`src/rtl/rf_write_arbiter_if.sv`:
```
// Writeback-to-register-file port bundle: two valid/ready requesters, clear control,
// status pulses and the registered register-file write port.
interface rf_write_arbiter_if #(
  parameter int unsigned DATA_W = 16,
  parameter int unsigned ADDR_W = 4
);
  logic              req0_valid;
  logic [ADDR_W-1:0] req0_addr;
  logic [DATA_W-1:0] req0_data;
  logic              req0_ready;
  logic              req1_valid;
  logic [ADDR_W-1:0] req1_addr;
  logic [DATA_W-1:0] req1_data;
  logic              req1_ready;
  logic              clr_req;
  logic              clr_busy;
  logic              clr_done;
  logic              wr_drop;
  logic              rf_load;
  logic [ADDR_W-1:0] rf_caddr;
  logic [DATA_W-1:0] rf_c;

  // Writeback side: issues requests, observes the write port and status.
  modport master (
    output req0_valid, req0_addr, req0_data, req1_valid, req1_addr, req1_data, clr_req,
    input  req0_ready, req1_ready, clr_busy, clr_done, wr_drop, rf_load, rf_caddr, rf_c
  );

  // Arbiter side.
  modport slave (
    input  req0_valid, req0_addr, req0_data, req1_valid, req1_addr, req1_data, clr_req,
    output req0_ready, req1_ready, clr_busy, clr_done, wr_drop, rf_load, rf_caddr, rf_c
  );
endinterface

```
`src/rtl/rf_write_arbiter.sv`:
```
// Round-robin arbiter for the register file write port, with a one-register-per-cycle
// clear sweep. All register-file-facing outputs are registered; readies are combinational.
module rf_write_arbiter #(
  parameter int unsigned DATA_W     = 16,
  parameter int unsigned ADDR_W     = 4,
  parameter int unsigned NUM_REGS   = 16,
  parameter bit          PROTECT_R0 = 1'b0
) (
  input logic               clk,
  input logic               nClear,
  rf_write_arbiter_if.slave bus
);

  localparam int unsigned CNT_W = $clog2(NUM_REGS + 1);

  typedef enum logic {ST_RUN, ST_CLEAR} state_e;

  state_e            state_q, state_d;
  logic [CNT_W-1:0]  cnt_q, cnt_d;
  logic              last_grant_q, last_grant_d;
  logic              rf_load_q, rf_load_d;
  logic [ADDR_W-1:0] rf_caddr_q, rf_caddr_d;
  logic [DATA_W-1:0] rf_c_q, rf_c_d;
  logic              clr_busy_q, clr_busy_d;
  logic              clr_done_q, clr_done_d;
  logic              wr_drop_q, wr_drop_d;

  logic              accept_ok_c;
  logic              grant0_c, grant1_c, xfer_c, drop_c;
  logic [ADDR_W-1:0] sel_addr_c;
  logic [DATA_W-1:0] sel_data_c;

  // Grant: a lone requester wins; on a tie the one not granted last time wins.
  always_comb begin
    accept_ok_c = (state_q == ST_RUN) && !bus.clr_req && !nClear;
    grant0_c    = accept_ok_c && bus.req0_valid && (!bus.req1_valid || last_grant_q);
    grant1_c    = accept_ok_c && bus.req1_valid && (!bus.req0_valid || !last_grant_q);
    xfer_c      = grant0_c || grant1_c;
    sel_addr_c  = grant1_c ? bus.req1_addr : bus.req0_addr;
    sel_data_c  = grant1_c ? bus.req1_data : bus.req0_data;
    drop_c      = (PROTECT_R0 && (sel_addr_c == '0)) || (32'(sel_addr_c) >= NUM_REGS);
  end

  assign bus.req0_ready = grant0_c;
  assign bus.req1_ready = grant1_c;

  always_comb begin
    state_d      = state_q;
    cnt_d        = cnt_q;
    last_grant_d = last_grant_q;
    rf_load_d    = 1'b0;
    rf_caddr_d   = rf_caddr_q;
    rf_c_d       = rf_c_q;
    clr_busy_d   = clr_busy_q;
    clr_done_d   = 1'b0;
    wr_drop_d    = 1'b0;
    case (state_q)
      ST_RUN: begin
        if (bus.clr_req) begin
          // First sweep write (address 0) issues on the entry edge itself.
          state_d    = ST_CLEAR;
          cnt_d      = CNT_W'(1);
          rf_load_d  = 1'b1;
          rf_caddr_d = '0;
          rf_c_d     = '0;
          clr_busy_d = 1'b1;
        end else if (xfer_c) begin
          last_grant_d = grant1_c;
          if (drop_c) begin
            wr_drop_d = 1'b1;
          end else begin
            rf_load_d  = 1'b1;
            rf_caddr_d = sel_addr_c;
            rf_c_d     = sel_data_c;
          end
        end
      end
      ST_CLEAR: begin
        if (cnt_q == CNT_W'(NUM_REGS)) begin
          state_d    = ST_RUN;
          cnt_d      = '0;
          clr_busy_d = 1'b0;
          clr_done_d = 1'b1;
        end else begin
          rf_load_d  = 1'b1;
          rf_caddr_d = ADDR_W'(cnt_q);
          rf_c_d     = '0;
          cnt_d      = cnt_q + CNT_W'(1);
        end
      end
      default: state_d = ST_RUN;
    endcase
  end

  always_ff @(posedge clk) begin
    if (nClear) begin
      state_q      <= ST_RUN;
      cnt_q        <= '0;
      last_grant_q <= 1'b1;
      rf_load_q    <= 1'b0;
      rf_caddr_q   <= '0;
      rf_c_q       <= '0;
      clr_busy_q   <= 1'b0;
      clr_done_q   <= 1'b0;
      wr_drop_q    <= 1'b0;
    end else begin
      state_q      <= state_d;
      cnt_q        <= cnt_d;
      last_grant_q <= last_grant_d;
      rf_load_q    <= rf_load_d;
      rf_caddr_q   <= rf_caddr_d;
      rf_c_q       <= rf_c_d;
      clr_busy_q   <= clr_busy_d;
      clr_done_q   <= clr_done_d;
      wr_drop_q    <= wr_drop_d;
    end
  end

  assign bus.rf_load  = rf_load_q;
  assign bus.rf_caddr = rf_caddr_q;
  assign bus.rf_c     = rf_c_q;
  assign bus.clr_busy = clr_busy_q;
  assign bus.clr_done = clr_done_q;
  assign bus.wr_drop  = wr_drop_q;

endmodule

```
`src/flat_wrapper.sv`:
```
// flat-port wrapper written by rule: the top's interface ports become plain ports
module rf_write_arbiter_flat 
#(
  parameter int unsigned DATA_W     = 16,
  parameter int unsigned ADDR_W     = 4,
  parameter int unsigned NUM_REGS   = 16,
  parameter bit          PROTECT_R0 = 1'b0
)
  (clk, nClear, bus_req0_valid, bus_req0_addr, bus_req0_data, bus_req1_valid, bus_req1_addr, bus_req1_data, bus_clr_req, bus_req0_ready, bus_req1_ready, bus_clr_busy, bus_clr_done, bus_wr_drop, bus_rf_load, bus_rf_caddr, bus_rf_c);
  rf_write_arbiter_if #(.DATA_W(DATA_W), .ADDR_W(ADDR_W)) bus_i ();
  input logic clk;
  input logic nClear;
  input wire logic [$bits(bus_i.req0_valid)-1:0] bus_req0_valid;
  input wire logic [$bits(bus_i.req0_addr)-1:0] bus_req0_addr;
  input wire logic [$bits(bus_i.req0_data)-1:0] bus_req0_data;
  input wire logic [$bits(bus_i.req1_valid)-1:0] bus_req1_valid;
  input wire logic [$bits(bus_i.req1_addr)-1:0] bus_req1_addr;
  input wire logic [$bits(bus_i.req1_data)-1:0] bus_req1_data;
  input wire logic [$bits(bus_i.clr_req)-1:0] bus_clr_req;
  output wire logic [$bits(bus_i.req0_ready)-1:0] bus_req0_ready;
  output wire logic [$bits(bus_i.req1_ready)-1:0] bus_req1_ready;
  output wire logic [$bits(bus_i.clr_busy)-1:0] bus_clr_busy;
  output wire logic [$bits(bus_i.clr_done)-1:0] bus_clr_done;
  output wire logic [$bits(bus_i.wr_drop)-1:0] bus_wr_drop;
  output wire logic [$bits(bus_i.rf_load)-1:0] bus_rf_load;
  output wire logic [$bits(bus_i.rf_caddr)-1:0] bus_rf_caddr;
  output wire logic [$bits(bus_i.rf_c)-1:0] bus_rf_c;
  assign bus_i.req0_valid = bus_req0_valid;
  assign bus_i.req0_addr = bus_req0_addr;
  assign bus_i.req0_data = bus_req0_data;
  assign bus_i.req1_valid = bus_req1_valid;
  assign bus_i.req1_addr = bus_req1_addr;
  assign bus_i.req1_data = bus_req1_data;
  assign bus_i.clr_req = bus_clr_req;
  assign bus_req0_ready = bus_i.req0_ready;
  assign bus_req1_ready = bus_i.req1_ready;
  assign bus_clr_busy = bus_i.clr_busy;
  assign bus_clr_done = bus_i.clr_done;
  assign bus_wr_drop = bus_i.wr_drop;
  assign bus_rf_load = bus_i.rf_load;
  assign bus_rf_caddr = bus_i.rf_caddr;
  assign bus_rf_c = bus_i.rf_c;
  rf_write_arbiter #(.DATA_W(DATA_W), .ADDR_W(ADDR_W), .NUM_REGS(NUM_REGS), .PROTECT_R0(PROTECT_R0)) u_core (.clk(clk), .nClear(nClear), .bus(bus_i));
endmodule
```
`config.mk`:
```
export PLATFORM = asap7
export DESIGN_NAME = rf_write_arbiter_flat
export DESIGN_NICKNAME = d
export VERILOG_FILES = /design/src/rtl/rf_write_arbiter_if.sv /design/src/rtl/rf_write_arbiter.sv /design/src/flat_wrapper.sv
export SDC_FILE = /design/constraint.sdc
export NUM_CORES = 1
export LEC_CHECK = 0
export BUFFER_PORTS_ARGS = -buffer_cell BUFx2_ASAP7_75t_R
export CAP_MARGIN = 20
export CORE_ASPECT_RATIO = 0.9
export CORE_MARGIN = 1
export CORE_UTILIZATION = 45
export CORNER = TC
export DETAILED_ROUTE_END_ITERATION = 10
export GPL_ROUTABILITY_DRIVEN = 0
export PLACE_DENSITY = 0.74
export SLEW_MARGIN = 20
export SYNTH_ARGS = -nofsm -noshare
export SYNTH_HDL_FRONTEND = slang
export SYNTH_SLANG_ARGS = --single-unit
```
`constraint.sdc`:
```
# times in ps, capacitances in fF
create_clock -name clk -period 285 [get_ports clk]
set_clock_uncertainty 20 [all_clocks]
set_input_delay 14.25 -clock clk [delete_from_list [all_inputs] [get_ports clk]]
set_output_delay 14.25 -clock clk [all_outputs]
set_load 10 [all_outputs]
```
**Word level (Yosys, flattened, before mapping)**

Cells that the tools add are included.

- Register bits: 30
- Bits in latches: 0
- RAM bits: 0
- Bits in read-only memories: 0
- Bits of input ports: 45
- Output and inout bits: 26
- Memories kept: 0

- Add/subtract/negate cells: 1
- Multiply operators: 0
- Div/mod/pow operators: 0
- Order comparisons: 0
- Equal/unequal tests: 5
- Shift-type cells: 0
- Mux-type cells: 23
- Bitwise operators: 2
- Reductions and logical operators: 18

Operators by type and width:

| cell | number |
|---|---|
| $mux W16 | 4 |
| $pmux W16 S2 | 1 |
| $mux W4 | 4 |
| $mux W5 | 2 |
| $pmux W5 S2 | 1 |
| $pmux W4 S2 | 1 |
| $mux W1 | 7 |
| $logic_and A1 B1 Y1 | 6 |
| $ne A2 B2 Y1 const B | 3 |
| $pmux W1 S2 | 3 |
| $add A5 B1 Y5 const B | 1 |
| $eq A5 B5 Y1 const B | 1 |
| $logic_not A1 Y1 | 5 |
| $reduce_and A2 Y1 | 2 |
| $logic_or A1 B1 Y1 | 3 |
| $ne A3 B2 Y1 const B | 1 |
| $reduce_and A3 Y1 | 1 |
| $not A1 Y1 | 2 |
| $reduce_or A2 Y1 | 1 |

**Longest topological paths before layout**

Gate-level depths: netlist of the first run.

- Word-level depth: 9
- Depth in mapped cells: 7

**Least setup slack after synthesis of the first run**

OpenSTA, ideal clock, no wires.

- Path type: flip-flop to flip-flop
- Start: reg u_core.cnt_q[0]
- End: reg u_core.rf_c_q[0] (netlist: u_core.bus.rf_c[0])
- Library setup time: 20.1 ps
- Arrival: 223.0 ps
- Required time: 244.9 ps
- Setup slack: 21.9 ps
- Cell stages (with the launch flop): 6
- Buffers on the path: 1
- Period minus slack after synthesis: 263.1 ps
- Path through: DFFHQNx1 -> AND3x1 -> AND4x2 -> AO21x2 -> BUFx3 -> OA211x2

- Longest elaborated chain between the ends: 3

RTL lines:

| what | RTL line | RTL |
|---|---|---|
| start: declaration | rf_write_arbiter.sv:19 | `logic [CNT_W-1:0] cnt_q, cnt_d;` |
| start signal: assignment | rf_write_arbiter.sv:108 | `cnt_q <= cnt_d;` |
| $eq A5 B5 Y1 | rf_write_arbiter.sv:79 | `if (cnt_q == CNT_W'(NUM_REGS)) begin` |
| $ne A2 B2 Y1 (no source line) | -- |  |
| $reduce_and A2 Y1 (no source line) | -- |  |
| end signal: assignment | rf_write_arbiter.sv:112 | `rf_c_q <= rf_c_d;` |
| end: declaration | rf_write_arbiter.sv:23 | `logic [DATA_W-1:0] rf_c_q, rf_c_d;` |

Every way passes these cells.
A chain may end at the register's enable or synchronous reset.

**Final worst setup path of the first run**

- Start: reg u_core.cnt_q[0]
- End: reg u_core.rf_c_q[13] (netlist: u_core.bus.rf_c[13])

The elaborated chain is that of the path after synthesis.

==> out/metrics.cfg, run 1 <==
[outcome]
outcome=completed

[synth]
synth_top_area_share_pct=35.8
synth_cell_types=24
async_reset_ff_share_pct=0
synth.area.top_cells=DFFHQNx1 36%, OA211x2 20%, NAND2x1 9.0%, AO21x1 8.2%, INVx1 5.7%
synthCells=201
netlist_top_cells_count=41 x OA211x2, 32 x INVx1, 30 x DFFHQNx1, 25 x NAND2x1, 23 x AO21x1
ys_seq_area_share_pct=35.8
ys_ff_latch=30
synth_warnings=1
synth_area_leader_cell=DFFHQNx1
synthesis.area_um2=24.4
syn_nets=246
yosysMostFrequentCell=OA211x2
syn_avg_cell_area_um2=0.121
ys.flop_type=DFFHQNx1

[route]
dr.pass1.iters=3
num_vias=2156
viasPerCell=6.18
drc=0
wl_per_cell_um=1.56
final_antenna_net_count=0
initialDrtViolationCount=50
wirelength_um=544

[setup_path]
cp.depth=6
required_ps=313
crit_path_max_fanout=41
crit_chain=AND3x1 > AND4x2 > AO21x2 > BUFx10 > NAND2x1 > OA211x2
r2r_cells=6
crit_path_end_kind=register
slowest_stage=DFFHQNx1
max_stage_delay_ps=72
start_kind=register
worst-setup-path-type=register to register
arrival_ps=304
path_buf_inv=1
critPathTopFamily=simple AND/OR/NAND/NOR gates

[power_and_ir_drop]
ir_drop_v=0.00218
leakage_nw=29.8
power_per_cell_area_mw_per_mm2=9530

[clock_tree]
clkTransAtPathRegs_ps=33
tritoncts=done
h-tree-depth=2
clock_latency_ps=52
cts_root_buffer=BUFx2
cts_buffers=5
cts_num_sinks=30
clockBufferDepth=2

[final_layout]
nNetsFinal=343
multi_input_area_um2=12.7
num_antenna_cells=0
area_growth_pct=36.0
final_util_pct=63.7
final_layout_size_suffix_gt1_share_pct=55.9
fillers=290
area.sequential_um2=8.75

[grt]
grt_max_degree=42
gr-total-overflow=0
grt_usage_pct=7.98
grt_pass1_wl_um=894
grt_pass1_vias=2116

[timing]
final.setup.tns_ps=0
slew_violations=0
min_period_ps=275
post-route-period-util_pct=96.6
tightest_slew_ps=56.6
hold_viol=0
setup_viol=0
timing.fmax_ghz=3.63
max_slew_margin_pct=82.3
rsz0062_at_grt=false

[min_path]
hold_class=input port to register
hold_depth=4

[flow_run]
cap_violations=0

[floorplan]
coreArea_um2=52.1
initial_core_util_pct=46.8
fp.dieW_um=9.76
rows=25
die_h_um=8.99
dieArea_um2=87.7
ios=71

[placement]
dpl.hpwl_um=400
numPortBuffers=69

==> power by group <==
part	total, mW	internal, mW	switching [mW]
Combinational	0.104	0.0448	0.0589
Sequential	0.140	0.134	0.00620
Clock	0.0723	0.0271	0.0452
==> per-stage QoR <==
step,total power [mW],cell area [µm²],hold slack (ps),worst slack [ps],cells
6_report,0.316,33.2,4.79,9.61,349
5_1_grt,0.325,33.2,2.65,0.166,349
4_1_cts,0.317,33.2,4.44,0.902,349
3_5_place_dp,0.241,30.2,36.4,15.6,313
3_3_place_gp,0.241,30.2,36.2,18.6,313
2_1_floorplan,0.220,24.4,19.4,21.9,201
==> per-layer routing <==
metal,routed length (µm),share of wire [%],global-route usage (%),up-vias
M1,-,-,-,884
M4,51,9.4,3.16,49
M2,195,36,15.9,1075
M7,0,0,0,-
M3,255,47,15.9,148
M6,0,0,0,0
M5,42,7.7,3.97,0
==> state kept, by name, indices dropped and copies added (netlist names) <==
register             cells
u_core.bus.rf_c         16
u_core.cnt_q             5
u_core.bus.rf_caddr      4
u_core.bus.clr_busy      1
u_core.bus.clr_done      1
u_core.bus.rf_load       1
u_core.last_grant_q      1
u_core.state_q           1
==> tightest hold or removal path, cell delays in order <==
cell     delay, ps
BUFx2           15
BUFx2           17
AO21x1          19
OA211x2         30
==> what timing repair did <==
| item | CTS | global route |
|---|---|---|
| setup buffers | 1 | 1 |
| setup endpoints to repair | 2 | 2 |
| hold buffers | 27 | 0 |
| hold endpoints to repair | 28 | 0 |
| gates resized for setup | 4 | 1 |
==> worst paths after layout <==
check	start	end	slack, ps
max	u_core.cnt_q[0]	u_core.bus.rf_c[13]	10
min reg2reg	u_core.cnt_q[4]	u_core.cnt_q[4]	42
max reg2reg	u_core.cnt_q[0]	u_core.bus.rf_c[13]	10
min	bus_req1_data[11]	u_core.bus.rf_c[11]	5
==> final cells by class <==
cell class | instances | share of cell area (%)
multi-input cells | 120 | 38.1
flip-flops and latches | 30 | 26.4
repair buffers | 107 | 24.6
inverters | 33 | 4.44
well taps | 50 | 4.39
clock buffers | 6 | 1.45
clock inverters | 2 | 0.439
tie cells | 1 | 0.132
==> placed cells by master (no fill, tap or decap) <==
| master | count |
|---|---|
| AO221x1 | 5 |
| DFFHQNx1 | 30 |
| INVx3 | 3 |
| OR4x1 | 2 |
| NAND2x2 | 1 |
| BUFx3 | 9 |
| NOR3x1 | 1 |
| XNOR2x2 | 1 |
| BUFx10 | 1 |
| AO21x1 | 23 |
| OA21x2 | 1 |
| INVx1 | 32 |
| NOR2x1 | 3 |
| OAI21x1 | 1 |
| AND3x1 | 2 |
| AND2x2 | 3 |
| OA211x2 | 41 |
| NAND2x1 | 24 |
| AND2x4 | 1 |
| NOR3x2 | 1 |
| AOI21x1 | 3 |
| BUFx6f | 1 |
| AND4x2 | 1 |
| BUFx4f | 2 |
| AO21x2 | 1 |
| BUFx2 | 100 |
| OR3x1 | 5 |
| TIELOx1 | 1 |
==> logic make-up (layout without fill, tap and decap cells) <==
family	Yosys count	count (layout)	share of synthesized area (%)
AOI/OAI and AO/OA	75	75	33.6
and+or+nand+nor	44	44	16.6
other	1	1	0.179
buffers and inverters	50	148	13.1
DFF	30	30	35.8
xor gates and xnor gates	1	1	0.657
Note: power is estimated with default switching activity, not from simulation.
==> inputs of run 2 (changes only) <==
Clock period 285 ps to 270 ps, I/O delays scaled along.
==> run 2 against run 1 <==
  * The flow now finishes with violations (setup timing)
  * Register-to-register slack worse by 11 ps
  * Global-route usage is 0.17 points higher
  * Clock power is 25% higher
  * Maximum frequency is 1.4% higher
  * Power is 11% higher
  * Hold slack worse by 2.5 ps
  * Flip-flop and latch count stayed put
  * Cell count is 2.3% higher
  * Via count is 2.3% higher
  * Highest routed layer unchanged
  * Final area is 3.6% higher
  * Wire length is 3.7% higher
==> out/metrics.cfg, run 2 (synthesis gave the netlist of run 1 again) <==
[outcome]
outcome=finished, violations left
violations=setup timing

[clock_tree]
cts_num_sinks=30
clock_latency_ps=50
clkTransAtPathRegs_ps=29
cts_buffers=5
tritoncts=done
clockBufferDepth=2
cts_root_buffer=BUFx2
h-tree-depth=2

[route]
wl_per_cell_um=1.58
final_antenna_net_count=0
initialDrtViolationCount=49
num_vias=2205
viasPerCell=6.18
wirelength_um=564
drc=0
dr.pass1.iters=4

[setup_path]
arrival_ps=300
crit_path_max_fanout=22
rrSetupSlack_ps=-2
start_kind=register
worst-setup-path-type=register to register
max_stage_delay_ps=70
required_ps=299
reg2reg_from=u_core.state_q
r2r_end=u_core.bus.rf_c[10]
r2r_cells=7
crit_path_end_kind=register
crit_chain=BUFx3 > INVx3 > AND4x2 > AO21x2 > BUFx6f > NAND2x1 > OA211x2
slowest_stage=DFFHQNx1

[timing]
post-route-period-util_pct=101
min_period_ps=272
fin_ws_ps=-1.66
slew_violations=0
setup_viol=5
hold_viol=0
timing.fmax_ghz=3.68
tightest_slew_ps=52.7
max_slew_margin_pct=83.5
rsz0062_at_grt=true

[final_layout]
final_util_pct=65.9
final_common_cell=BUFx2
num_antenna_cells=0
final_layout_size_suffix_gt1_share_pct=57.0
final_cell_area_um2=34.4
largest_reg_flops=16
nNetsFinal=351
layout.cells.most_common_list=99 x BUFx2, 41 x OA211x2, 32 x INVx1
area_growth_pct=40.8

[floorplan]
ios=71
fp.dieW_um=9.76
coreArea_um2=52.1
initial_core_util_pct=46.8
rows=25
dieArea_um2=87.7
die_h_um=8.99

[min_path]
hold_end=u_core.bus.clr_busy
hold_class=input port to register
hold_depth=5
min_from=bus_clr_req

[grt]
grt_usage_pct=8.15
grt_pass1_vias=2129
grt_pass1_wl_um=908
gr-total-overflow=0
grt_max_degree=23

[placement]
dpl_cell_area_um2=30.7
dpl.hpwl_um=404
dp_slack_ps=9.35
numPortBuffers=69

[power_and_ir_drop]
power_per_cell_area_mw_per_mm2=10300
ir_drop_v=0.00213
leakage_nw=32.1
total_power_mw=0.353

[flow_run]
cap_violations=0

## run 2: changes by cell type in the layout (fill, tap and decap cells not counted)
cell / change
BUFx2: -1
BUFx6f: +7
INVx3: -2
BUFx3: +5
AND2x4: +1
BUFx4f: -1
AND2x2: -1
## run 2: worst max path at each step
stage | to | from
2_1_floorplan | u_core.bus.rf_c[0] | u_core.cnt_q[0]
3_3_place_gp | u_core.bus.rf_c[8] | u_core.cnt_q[0]
3_5_place_dp | u_core.bus.rf_c[9] | u_core.cnt_q[1]
4_1_cts | bus_req0_ready | u_core.state_q
5_1_grt | u_core.bus.rf_caddr[1] | u_core.state_q
6_report | u_core.bus.rf_c[10] | u_core.state_q
## run 2: worst max-delay path, delay by kind of cell, from the launching register on
family | cells | cell delay, ps
buffers and inverters | 3 | 65
AO/OA/AOI/OAI | 2 | 59
flip-flops | 1 | 70
AND/OR/NAND/NOR | 2 | 50
## run 2: power by group
| group | internal, mW | leakage, nW | switching, mW | total (mW) |
|---|---|---|---|---|
| registers | 0.142 | 6.73 | 0.00643 | 0.148 |
| clock network | 0.0445 | 0.853 | 0.0459 | 0.0904 |
| logic | 0.0509 | 24.5 | 0.0633 | 0.114 |
| total | 0.237 | 32.1 | 0.116 | 0.353 |
## run 2: final cells by class
| class | instances | area (µm²) |
|---|---|---|
| tie cells | 1 | 0.0437 |
| well taps | 50 | 1.46 |
| repair buffers | 115 | 9.17 |
| inverters | 33 | 1.47 |
| flip-flops and latches | 30 | 8.75 |
| fillers | 279 | 17.8 |
| clock buffers | 8 | 0.758 |
| multi-input cells | 120 | 12.7 |
## run 2: repair_timing
| item | 4_1_cts | 5_1_grt |
|---|---|---|
| setup endpoints to repair | 2 | 13 |
| hold buffers | 26 | 0 |
| resized for setup | 12 | 2 |
| endpoints found under the hold margin | 28 | 0 |
| setup buffers | 2 | 3 |
| pin swaps | 3 | 4 |
| gates cloned | 0 | 0 |
## run 2: stage by stage
step	setup TNS [ps]	hold WS (ps)	std cells
global route	-58.7	1.85	357
CTS	0	3.43	354
detailed placement	0	35.1	318
floorplan	0	18.6	201
global placement	0	35.3	318
finish	-4.97	2.29	357
## run 2: routing by layer
metal  share of wire (%)  vias up  wire length (µm)  global-route usage, %
M1                     -      900                 -                      -
M2                    37     1125               209                   16.7
M3                    47      129               264                   16.0
M4                   8.5       51                48                   3.02
M5                   7.4        0                42                   4.12
M6                     0        0                 0                      0
M7                     0        -                 0                      0
